**config.mk**
```make
export PLATFORM = asap7
export DESIGN_NAME = store_queue_unit
export DESIGN_NICKNAME = d
export VERILOG_FILES = /design/src/rtl/store_queue_pkg.sv /design/src/rtl/store_queue_unit_fifo.sv /design/src/rtl/store_queue_unit.sv
export SDC_FILE = /design/constraint.sdc
export NUM_CORES = 1
export LEC_CHECK = 0
export ABC_AREA = 1
export BUFFER_PORTS_ARGS = -buffer_cell BUFx3_ASAP7_75t_R
export CAP_MARGIN = 20
export CORE_ASPECT_RATIO = 0.5
export CORE_MARGIN = 0.75
export CORE_UTILIZATION = 45
export CORNER = TC
export CTS_CLUSTER_DIAMETER = 40
export DETAILED_ROUTE_END_ITERATION = 6
export PLACE_DENSITY = 0.65
export SETUP_SLACK_MARGIN = 5.0
export SYNTH_ARGS = -nofsm -noshare
export SYNTH_HDL_FRONTEND = slang
export SYNTH_SLANG_ARGS = --single-unit
```
**constraint.sdc**
```tcl
# times in ps, capacitances in fF
create_clock -name clk -period 370 [get_ports clk]
set_input_delay 0 -clock clk [delete_from_list [all_inputs] [get_ports clk]]
set_output_delay 0 -clock clk [all_outputs]
set_load 1 [all_outputs]
```
**src/rtl/store_queue_pkg.sv**
```systemverilog
`default_nettype none
// ============================================================================
//  Module      : store_queue_pkg
//  Description : Shared types and helpers for the buffered store unit.
//                Provides the store opcodes, the back-end state encoding,
//                the queued entry layout and the big-endian lane formatter.
//                The optional STORE_BYTEEN_EN build does not change anything
//                in this package.
//  Revision    : 1.0 - initial release
// ============================================================================
package store_queue_pkg;

  // Queue entries always carry a full 32-bit address. Narrower bus addresses
  // are zero-extended on entry and truncated on exit.
  localparam int SQ_ADDR_W = 32;

  localparam logic [5:0] OP_SB = 6'b101000;
  localparam logic [5:0] OP_SH = 6'b101001;
  localparam logic [5:0] OP_SW = 6'b101011;

  typedef enum logic [1:0] {
    S_IDLE  = 2'd0,
    S_READ  = 2'd1,
    S_WRITE = 2'd2
  } state_t;

  typedef struct packed {
    logic [SQ_ADDR_W-1:0] addr;  // word address, bits [1:0] are zero
    logic [31:0]          data;  // lane-formatted store data
    logic [3:0]           be;    // lane enables
  } store_entry_t;

  typedef struct packed {
    logic        legal;  // opcode known and address aligned for its size
    logic [31:0] data;
    logic [3:0]  be;
  } lane_fmt_t;

  // Place the register bytes onto big-endian lanes: lane k holds the byte at
  // word offset k, so the most significant register byte lands on the lowest
  // address. Unused lanes are left at zero.
  function automatic lane_fmt_t format_store(input logic [5:0]  op,
                                             input logic [1:0]  offset,
                                             input logic [31:0] src);
    lane_fmt_t f;
    f.legal = 1'b0;
    f.data  = '0;
    f.be    = '0;
    case (op)
      OP_SW: begin
        if (offset == 2'b00) begin
          f.legal = 1'b1;
          f.data  = {src[7:0], src[15:8], src[23:16], src[31:24]};
          f.be    = 4'b1111;
        end
      end
      OP_SH: begin
        if (!offset[0]) begin
          f.legal = 1'b1;
          if (offset[1]) begin
            f.data[23:16] = src[15:8];
            f.data[31:24] = src[7:0];
            f.be          = 4'b1100;
          end else begin
            f.data[7:0]   = src[15:8];
            f.data[15:8]  = src[7:0];
            f.be          = 4'b0011;
          end
        end
      end
      OP_SB: begin
        f.legal = 1'b1;
        f.data  = {24'b0, src[7:0]} << {offset, 3'b000};
        f.be    = 4'b0001 << offset;
      end
      default: begin
        f.legal = 1'b0;
      end
    endcase
    return f;
  endfunction

endpackage
`default_nettype wire

```
**src/rtl/store_queue_unit_fifo.sv**
```systemverilog
`default_nettype none
// ============================================================================
//  Module      : store_fifo
//  Description : Synchronous FIFO of store entries. The head entry is read
//                combinationally; push when full and pop when empty are
//                ignored. Not affected by STORE_BYTEEN_EN.
//  Revision    : 1.0 - initial release
// ============================================================================
module store_fifo
  import store_queue_pkg::*;
#(
  parameter int DEPTH = 4
) (
  input  logic                         clk,
  input  logic                         rst_n,
  input  logic                         push,
  input  store_entry_t                 wr_entry,
  input  logic                         pop,
  output store_entry_t                 head,
  output logic                         full,
  output logic                         empty,
  output logic [$clog2(DEPTH+1)-1:0]   count
);

  localparam int PTR_W = $clog2(DEPTH);
  localparam int CNT_W = $clog2(DEPTH+1);

  store_entry_t     storage [DEPTH];
  logic [PTR_W-1:0] wr_ptr;
  logic [PTR_W-1:0] rd_ptr;
  logic [CNT_W-1:0] cnt;
  logic             do_push;
  logic             do_pop;

  assign full    = (cnt == CNT_W'(DEPTH));
  assign empty   = (cnt == '0);
  assign count   = cnt;
  assign do_push = push && !full;
  assign do_pop  = pop && !empty;
  assign head    = storage[rd_ptr];

  // Entry storage needs no reset: the count decides what is valid.
  always_ff @(posedge clk) begin
    if (do_push) begin
      storage[wr_ptr] <= wr_entry;
    end
  end

  // Pointers wrap naturally since DEPTH is a power of two; a simultaneous
  // push and pop leaves the count unchanged.
  always_ff @(posedge clk or negedge rst_n) begin
    if (!rst_n) begin
      wr_ptr <= '0;
      rd_ptr <= '0;
      cnt    <= '0;
    end else begin
      if (do_push) begin
        wr_ptr <= wr_ptr + 1'b1;
      end
      if (do_pop) begin
        rd_ptr <= rd_ptr + 1'b1;
      end
      case ({do_push, do_pop})
        2'b10:   cnt <= cnt + 1'b1;
        2'b01:   cnt <= cnt - 1'b1;
        default: cnt <= cnt;
      endcase
    end
  end

endmodule
`default_nettype wire

```
**src/rtl/store_queue_unit.sv**
```systemverilog
`default_nettype none
// ============================================================================
//  Module      : store_queue_unit
//  Description : Buffered MIPS store unit. Formats sb/sh/sw into big-endian
//                byte lanes, queues them and drains the queue to an
//                Avalon-style bus. Default build performs a read-modify-write
//                per store; defining STORE_BYTEEN_EN replaces that with a
//                single byte-enabled write and adds the mem_byteenable port.
//                ADDR_W must not exceed 32.
//  Revision    : 1.0 - initial release
// ============================================================================
module store_queue_unit
  import store_queue_pkg::*;
#(
  parameter int DEPTH  = 4,
  parameter int ADDR_W = 32
) (
  input  logic              clk,
  input  logic              rst_n,
  input  logic              req_valid,
  output logic              req_ready,
  input  logic [5:0]        req_op,
  input  logic [ADDR_W-1:0] req_addr,
  input  logic [31:0]       req_data,
  output logic              err_valid,
  output logic [ADDR_W-1:0] err_addr,
  output logic              empty,
  output logic [ADDR_W-1:0] mem_address,
  output logic              mem_read,
  output logic              mem_write,
  input  logic              mem_waitrequest,
  input  logic [31:0]       mem_readdata,
  output logic [31:0]       mem_writedata
`ifdef STORE_BYTEEN_EN
  ,
  output logic [3:0]        mem_byteenable
`endif
);

  localparam int CNT_W = $clog2(DEPTH+1);

`ifdef STORE_BYTEEN_EN
  localparam state_t FIRST_STATE = S_WRITE;
`else
  localparam state_t FIRST_STATE = S_READ;
`endif

  state_t           state;
  state_t           state_next;
  lane_fmt_t        fmt;
  store_entry_t     new_entry;
  store_entry_t     head;
  logic             fifo_full;
  logic             fifo_empty;
  logic [CNT_W-1:0] fifo_count;
  logic             accept;
  logic             push;
  logic             reject;
  logic             pop;
  logic             more;
  logic [31:0]      write_word;

  // Front end: format the incoming request and split accepted requests into
  // enqueue or reject. Rejections consume the handshake but not a slot.
  always_comb begin
    fmt = format_store(req_op, req_addr[1:0], req_data);
  end

  assign req_ready = !fifo_full;
  assign accept    = req_valid && req_ready;
  assign push      = accept && fmt.legal;
  assign reject    = accept && !fmt.legal;

  // Build the queue entry with a word-aligned, zero-extended address.
  always_comb begin
    new_entry                    = '0;
    new_entry.addr[ADDR_W-1:2]   = req_addr[ADDR_W-1:2];
    new_entry.data               = fmt.data;
    new_entry.be                 = fmt.be;
  end

  // Registered error report, visible the cycle after the rejected request.
  always_ff @(posedge clk or negedge rst_n) begin
    if (!rst_n) begin
      err_valid <= 1'b0;
      err_addr  <= '0;
    end else begin
      err_valid <= reject;
      if (reject) begin
        err_addr <= req_addr;
      end
    end
  end

  store_fifo #(
    .DEPTH (DEPTH)
  ) u_fifo (
    .clk      (clk),
    .rst_n    (rst_n),
    .push     (push),
    .wr_entry (new_entry),
    .pop      (pop),
    .head     (head),
    .full     (fifo_full),
    .empty    (fifo_empty),
    .count    (fifo_count)
  );

  // The head retires when its write is accepted by the bus. A push in the
  // same cycle counts as a remaining entry so the drain has no bubble.
  assign pop  = (state == S_WRITE) && !mem_waitrequest;
  assign more = (fifo_count > CNT_W'(1)) || push;

  assign empty = fifo_empty && (state == S_IDLE);

  // Back-end state register.
  always_ff @(posedge clk or negedge rst_n) begin
    if (!rst_n) begin
      state <= S_IDLE;
    end else begin
      state <= state_next;
    end
  end

  // Back-end next-state: every bus phase waits out mem_waitrequest.
  always_comb begin
    state_next = state;
    case (state)
      S_IDLE: begin
        if (!fifo_empty) begin
          state_next = FIRST_STATE;
        end
      end
      S_READ: begin
        if (!mem_waitrequest) begin
          state_next = S_WRITE;
        end
      end
      S_WRITE: begin
        if (!mem_waitrequest) begin
          state_next = more ? FIRST_STATE : S_IDLE;
        end
      end
      default: begin
        state_next = S_IDLE;
      end
    endcase
  end

`ifdef STORE_BYTEEN_EN
  // Byte-enabled writes carry only the formatted lanes; read data is unused.
  logic unused_readdata;
  assign unused_readdata = ^mem_readdata;
  assign write_word      = head.data;
`else
  logic [31:0] rd_word;

  // Capture the old memory word when the read completes.
  always_ff @(posedge clk or negedge rst_n) begin
    if (!rst_n) begin
      rd_word <= '0;
    end else if ((state == S_READ) && !mem_waitrequest) begin
      rd_word <= mem_readdata;
    end
  end

  // Merge: enabled lanes come from the store, the rest from the old word.
  for (genvar k = 0; k < 4; k++) begin : g_lane
    assign write_word[8*k +: 8] = head.be[k] ? head.data[8*k +: 8]
                                             : rd_word[8*k +: 8];
  end
`endif

  // Back-end outputs depend only on state and the head entry, so they stay
  // stable for as long as the bus stalls.
  always_comb begin
    mem_read      = 1'b0;
    mem_write     = 1'b0;
    mem_address   = '0;
    mem_writedata = '0;
`ifdef STORE_BYTEEN_EN
    mem_byteenable = '0;
`endif
    case (state)
      S_READ: begin
        mem_read    = 1'b1;
        mem_address = head.addr[ADDR_W-1:0];
      end
      S_WRITE: begin
        mem_write     = 1'b1;
        mem_address   = head.addr[ADDR_W-1:0];
        mem_writedata = write_word;
`ifdef STORE_BYTEEN_EN
        mem_byteenable = head.be;
`endif
      end
      default: begin
        mem_read = 1'b0;
      end
    endcase
  end

endmodule
`default_nettype wire

```
=== After elaboration in Yosys (flattened, before gate mapping) ===
Memory sizes are Yosys's and may differ from the RTL's.
Cells that the tools add are included.

* Add/sub/neg operators: 4
* Magnitude comparators: 1
* Eq/ne operators: 11
* Shift-type cells: 2
* Muxes and demuxes: 23
* Reductions and logical operators: 19

{| class="wikitable"
|+ Operators by type and width
! kind !! number
|-
| $pmux W36 S3 || 1
|-
| $mux W37 || 2
|-
| $mux W32 || 2
|-
| $mux W16 || 2
|-
| $mux W8 || 4
|-
| $shl A8 B5 Y32 || 1
|-
| $eq A6 B6 Y1 const B || 3
|-
| $logic_and A1 B1 Y1 || 8
|-
| $mux W2 || 3
|-
| $ne A2 B2 Y1 const B || 3
|-
| $pmux W2 S3 || 1
|-
| $pmux W3 S2 || 1
|-
| $mux W1 || 5
|-
| $add A2 B1 Y2 const B || 2
|-
| $eq A2 B1 Y1 const B || 2
|-
| $eq A2 B2 Y1 const B || 2
|-
| $logic_not A1 Y1 || 4
|-
| $logic_not A2 Y1 || 2
|-
| $mux W4 || 1
|-
| $shl A1 B2 Y4 const A || 1
|-
| $add A3 B1 Y3 const B || 1
|-
| $eq A3 B3 Y1 const B || 1
|-
| $gt A3 B1 Y1 const B || 1
|-
| $logic_not A3 Y1 || 1
|-
| 6 further kinds || 6
|}

* Flip-flop bits (word level): 74
* RAM bits: 264
* Bits of input ports: 106
* Output and inout port bits: 101
* Word-level logic and storage cells: 68
* Memories kept: 1

{| class="wikitable"
|+ Memory list
! memory !! depth !! bits a word !! read ports !! clocked after Yosys merged registers in !! write ports !! line !! source
|-
| u_fifo.storage || 4 || 66 || 1 || 0 || 1 || store_queue_unit_fifo.sv:28 || <nowiki>store_entry_t storage [DEPTH];</nowiki>
|}

=== Depth between registers and ports, before layout ===
* Depth in word-level cells: 8
* Gate-level depth with buffers: 12
* Gate-level depth less buffers: 9

=== By module ===
Synthesis repeated with hierarchy kept, for this count alone.

* Cell total of the unflattened synthesis: 1837
* Area, all modules: 238.922 um^2

{| class="wikitable"
|+ Modules (own cells, without submodules)
! module !! times used !! cells an instance !! area an instance (um^2) !! sequential area each (um^2)
|-
| store_fifo || 1 || 1308 || 171.271 || 81.969
|-
| store_queue_unit || 1 || 529 || 67.651 || 25.398
|}

=== Worst setup path after synthesis ===
OpenSTA, ideal clock, no wires.

* Kind: flip-flop to flip-flop
* Start: register u_fifo.cnt[1] (netlist: u_fifo.count[1])
* End: memory u_fifo.storage[3][25] (netlist bit)
* Library setup time: 20.6 ps
* Arrival time: 291.6 ps
* Required time: 349.4 ps
* Setup slack: 57.7 ps
* Cell stages (with the launch flop): 11
* Buffers on the path: 2
* Period minus slack after synthesis: 312.3 ps
* Cells stage by stage: DFFASRHQNx1 AND2x2 NAND2x1 NAND2x1 INVx1 OAI21x1 NOR3x2 BUFx6f BUFx12f NAND2x1 NAND2x1

* Cells in the longest elaborated chain, start to end: 7

{| class="wikitable"
|+ RTL lines
! item !! line !! source
|-
| from (decl) || store_queue_unit_fifo.sv:31 || <nowiki>logic [CNT_W-1:0] cnt;</nowiki>
|-
| from (signal assigned) || store_queue_unit_fifo.sv:64 || <nowiki>2'b10: cnt <= cnt + 1'b1;</nowiki>
|-
| from (signal assigned) || store_queue_unit_fifo.sv:65 || <nowiki>2'b01: cnt <= cnt - 1'b1;</nowiki>
|-
| from (signal assigned) || store_queue_unit_fifo.sv:66 || <nowiki>default: cnt <= cnt;</nowiki>
|-
| $eq A3 B3 Y1 * || store_queue_unit_fifo.sv:35 || <nowiki>assign full = (cnt == CNT_W'(DEPTH));</nowiki>
|-
| $logic_not A1 Y1 * || store_queue_unit.sv:69 || <nowiki>assign req_ready = !fifo_full;</nowiki>
|-
| named net req_ready || store_queue_unit.sv:21 || <nowiki>output logic req_ready,</nowiki>
|-
| $logic_and A1 B1 Y1 || store_queue_unit.sv:70 || <nowiki>assign accept = req_valid && req_ready;</nowiki>
|-
| $logic_and A1 B1 Y1 || store_queue_unit.sv:71 || <nowiki>assign push = accept && fmt.legal;</nowiki>
|-
| $logic_and A1 B1 Y1 * || store_queue_unit_fifo.sv:38 || <nowiki>assign do_push = push && !full;</nowiki>
|-
| $mux W1 * || store_queue_unit_fifo.sv:44 || <nowiki>if (do_push) begin</nowiki>
|-
| $mux W1 (not written as such) * || store_queue_unit_fifo.sv:45 || <nowiki>storage[wr_ptr] <= wr_entry;</nowiki>
|-
| to (decl) || store_queue_unit_fifo.sv:28 ||
|}

The timed path passes the listed nets; every way through them passes the cells marked *.

=== Worst setup path in the final report ===
* Start: register u_fifo.rd_ptr[1]
* End: output port mem_writedata[11]

* Cells in the longest elaborated chain, start to end: 3

{| class="wikitable"
|+ RTL lines
! item !! line !! source
|-
| from (decl) || store_queue_unit_fifo.sv:30 || <nowiki>logic [PTR_W-1:0] rd_ptr;</nowiki>
|-
| from (signal assigned) || store_queue_unit_fifo.sv:61 || <nowiki>rd_ptr <= rd_ptr + 1'b1;</nowiki>
|-
| $mem_v2 Z4 W66 || -- ||
|-
| $mux W8 || store_queue_unit.sv:169 || <nowiki>assign write_word[8*k +: 8] = head.be[k] ? head.data[8*k +: 8]</nowiki>
|-
| $mux W32 || store_queue_unit.sv:184 || <nowiki>case (state)</nowiki>
|-
| to (decl) || store_queue_unit.sv:33 || <nowiki>output logic [31:0] mem_writedata</nowiki>
|}

Every way passes these cells.

==> flow_summary_export.csv <==
group,metric,value,unit
run_status,status,"finished clean",
floorplanning,io_pins,207,
worst_hold_path,hp-class,"input port to asynchronous set/reset pin",
clocking,cts_tree,"built",
global_routing,globalRouteOverflowTotal,0,
pwr,p_int,0.00276,W
pwr,switching_share,0.376,
clocking,clk_latency,90,ps
clocking,numCtsBuffers,18,
finish,layout_common_cells,"NAND2x1 (481), BUFx2 (462), OAI21x1 (283)",
yosys,yosysWarnings,1,
placement,dp_hpwl,3710,um
placement,io_buffer_count,204,
setup_path,crit_arrival,361,ps
pwr,p_leak,285,nW
pwr,ir_drop,7180,uV
pwr,power.density,13700,nW/um^2
yosys,async_reset_ff_frac,0.219,
detailed_routing,wire_per_inst,2.16,um
yosys,yosysSeqAreaShare,0.403,
finish,n_fill_cell,2991,
pwr,seq_power_share,0.351,
pwr,netSwitchingPower,0.00167,W
clocking,path_clk_slew,19,ps
finish,drive_gt1_frac,0.301,
setup_path,endpoint_kind,"output port",
floorplanning,rows,62,
detailed_routing,wl_m4,470,um
finish,diodes,0,
yosys,syn_area_per_cell,0.126,um^2
global_routing,grt_max_degree,78,
yosys,synth_top_area_frac,0.295,
sta,setup_violations,0,
floorplanning,dieArea,658,um^2
detailed_routing,routed_wirelength,6280,um
finish,layout.nets,2852,
setup_path,start_kind,"register",
sta,period_share,0.976,
sta,max_slew.worst_pin.slew,269,ps
placement,place_congestion,0.573,
detailed_routing,m3WireLength,3180,um
detailed_routing,ant_nets,0,
detailed_routing,dr.pass1.iters,4,
sta,fin_skew,8.92,ps
yosys,syn_inst,2077,
detailed_routing,m2_length,2440,um
clocking,cts_root_buffer,"BUFx8",
sta,relSlewSlack,0.158,
yosys,syn_area,261,um^2
floorplanning,initial_utilization,0.458,
yosys,ys_types,31,
placement,place_area,278,um^2
detailed_routing,viasPerCell,6.99,
clocking,cts.sinks,338,
setup_path,ff2ff_setup_slack,19,ps
floorplanning,die-height,18.5,um
finish,final_common_cell,"NAND2x1",
finish,finalInstanceArea,323,um^2
yosys,yosys.area.top_type,"DFFHQNx1",
setup_path,worstSetupPathType,"register to output port",
yosys,ys.flop_type,"DFFHQNx1",
pwr,clock_power_share,0.191,
clocking,clock_path_buffers,3,
sta,rsz0062_at_grt,"true",
sta,hold_viol_final,0,
sta,tns,0,ps
clocking,htree_levels,1,
detailed_routing,drt_iter0_drc,338,
finish,syn_to_final_growth,23.9,%
setup_path,cp.required,370,ps
yosys,synth_seq_cells,338,
run,drv_cap,0,
sta,max_freq,2770,MHz
sta,min_period,361,ps
floorplanning,fp.dieW,35.5,um
detailed_routing,vias,20400,
setup_path,critical_path_peak_fanout,8,
global_routing,grt_usage,0.113,
detailed_routing,drcViolationCount,0,
sta,drv_slew,0,
global_routing,grt_pass1_vias,19200,
global_routing,grt_first_pass_wirelength,9680,um
yosys,ys_top_cells_by_area,"DFFHQNx1 (30%), NAND2x1 (16%), OAI21x1 (13%), DFFASRHQNx1 (11%), AO21x1 (9.2%)",
floorplanning,design.core.area,569,um^2
pwr,p_comb_frac,0.457,
-- kinds of logic (layout without fill, tap and decap cells) --
| kind of cell | count (synthesis) | count (layout) | share of synthesized area |
|---|---|---|---|
| DFF | 338 | 338 | 0.403 |
| xor gates and xnor gates | 7 | 7 | 0.00430 |
| and+or+nand+nor | 608 | 608 | 0.209 |
| buffers and inverters | 409 | 1016 | 0.0941 |
| other | 2 | 76 | 0.000335 |
| AOI/OAI and AO/OA | 713 | 713 | 0.289 |
-- stage by stage --
stage                     hold slack (ps)  instances  worst slack (ps)  utilization  total power, W
after floorplan                     -21.2       2151              57.7            -         0.00299
after global placement               23.1       2401              32.2        0.489         0.00337
after detailed placement             23.4       2401              29.5        0.489         0.00337
after CTS                            1.88       2902              5.96        0.564         0.00438
after global routing                 2.06       2914             -4.47        0.567         0.00457
final                                2.66       2914              8.85        0.567         0.00443
-- power by group through the flow --
stage	registers [W]	logic (W)	clock network [W]
floorplan	0.00156	0.00143	0
global placement	0.00160	0.00177	0
detailed placement	0.00160	0.00177	0
CTS	0.00156	0.00197	0.000854
global route	0.00157	0.00213	0.000882
finish	0.00156	0.00203	0.000847
-- cell usage after synthesis, types with 3 or more instances --
library cell,instances
NAND3x1,3
OA22x2,8
BUFx3,26
NAND2x1,484
OA211x2,32
INVx1,256
DFFASRHQNx1,74
BUFx12f,8
AND2x2,5
XOR2x2,6
NOR3x2,3
DFFHQNx1,264
BUFx4f,3
AO21x1,273
NOR2x1,93
AO32x1,32
AND3x1,13
OAI21x1,283
BUFx2,111
AOI21x1,84
-- final timing paths --
path,start,endpoint,cells after the start
min in group clk,req_data[0],u_fifo.storage[3][28],7
max in group asynchronous,rst_n,err_addr[18],6
min reg2reg,u_fifo.storage[0][58],u_fifo.storage[0][58],1
min,rst_n,rd_word[18],7
max,u_fifo.rd_ptr[1],mem_writedata[11],9
max reg2reg,u_fifo.count[0],u_fifo.storage[3][52],11
-- what timing repair did --
action,in CTS,in global routing
gates resized for setup,25,29
cloned,4,4
hold endpoints to repair,398,1
hold buffers,460,1
pin swaps,0,20
setup endpoints to repair,62,46
setup buffers,5,7
-- critical path, stage by stage (launching register included) --
cell and delay (ps):
DFFASRHQNx1 69, BUFx6f 29, INVx8 10, AO21x1 22, AO21x1 27, NAND2x2 24, INVx4 20, NAND2x1 18
OA211x2 28, BUFx3 18
-- flip-flops by register name, summed over array words and instances, names as in the netlist --
signal          cells
u_fifo.wr_ptr       2
u_fifo.count        3
err_addr           32
rd_word            32
err_valid           1
u_fifo.rd_ptr       2
u_fifo.storage    264
state               2
-- metal layers --
metal	GRT usage	part of all wire	up-vias
M5	0.0194	0.031	0
M2	0.266	0.39	11200
M4	0.0162	0.075	235
M1	-	-	7928
M3	0.246	0.51	1005
M7	0	0	-
M6	0	0	0
-- layout make-up --
cell class,instances,area [um^2],area share
Clock buffer,28,7.89,0.0244
Clock inverter,4,0.321,0.000993
Inverter,259,11.8,0.0364
Multi-Input combinational cell,1328,131,0.406
Sequential cell,338,105,0.325
Tap cell,156,4.55,0.0141
Tie cell,76,3.32,0.0103
Timing Repair Buffer,720,58.5,0.181
Timing Repair inverter,5,0.350,0.00108
(Power assumes the default switching activity.)
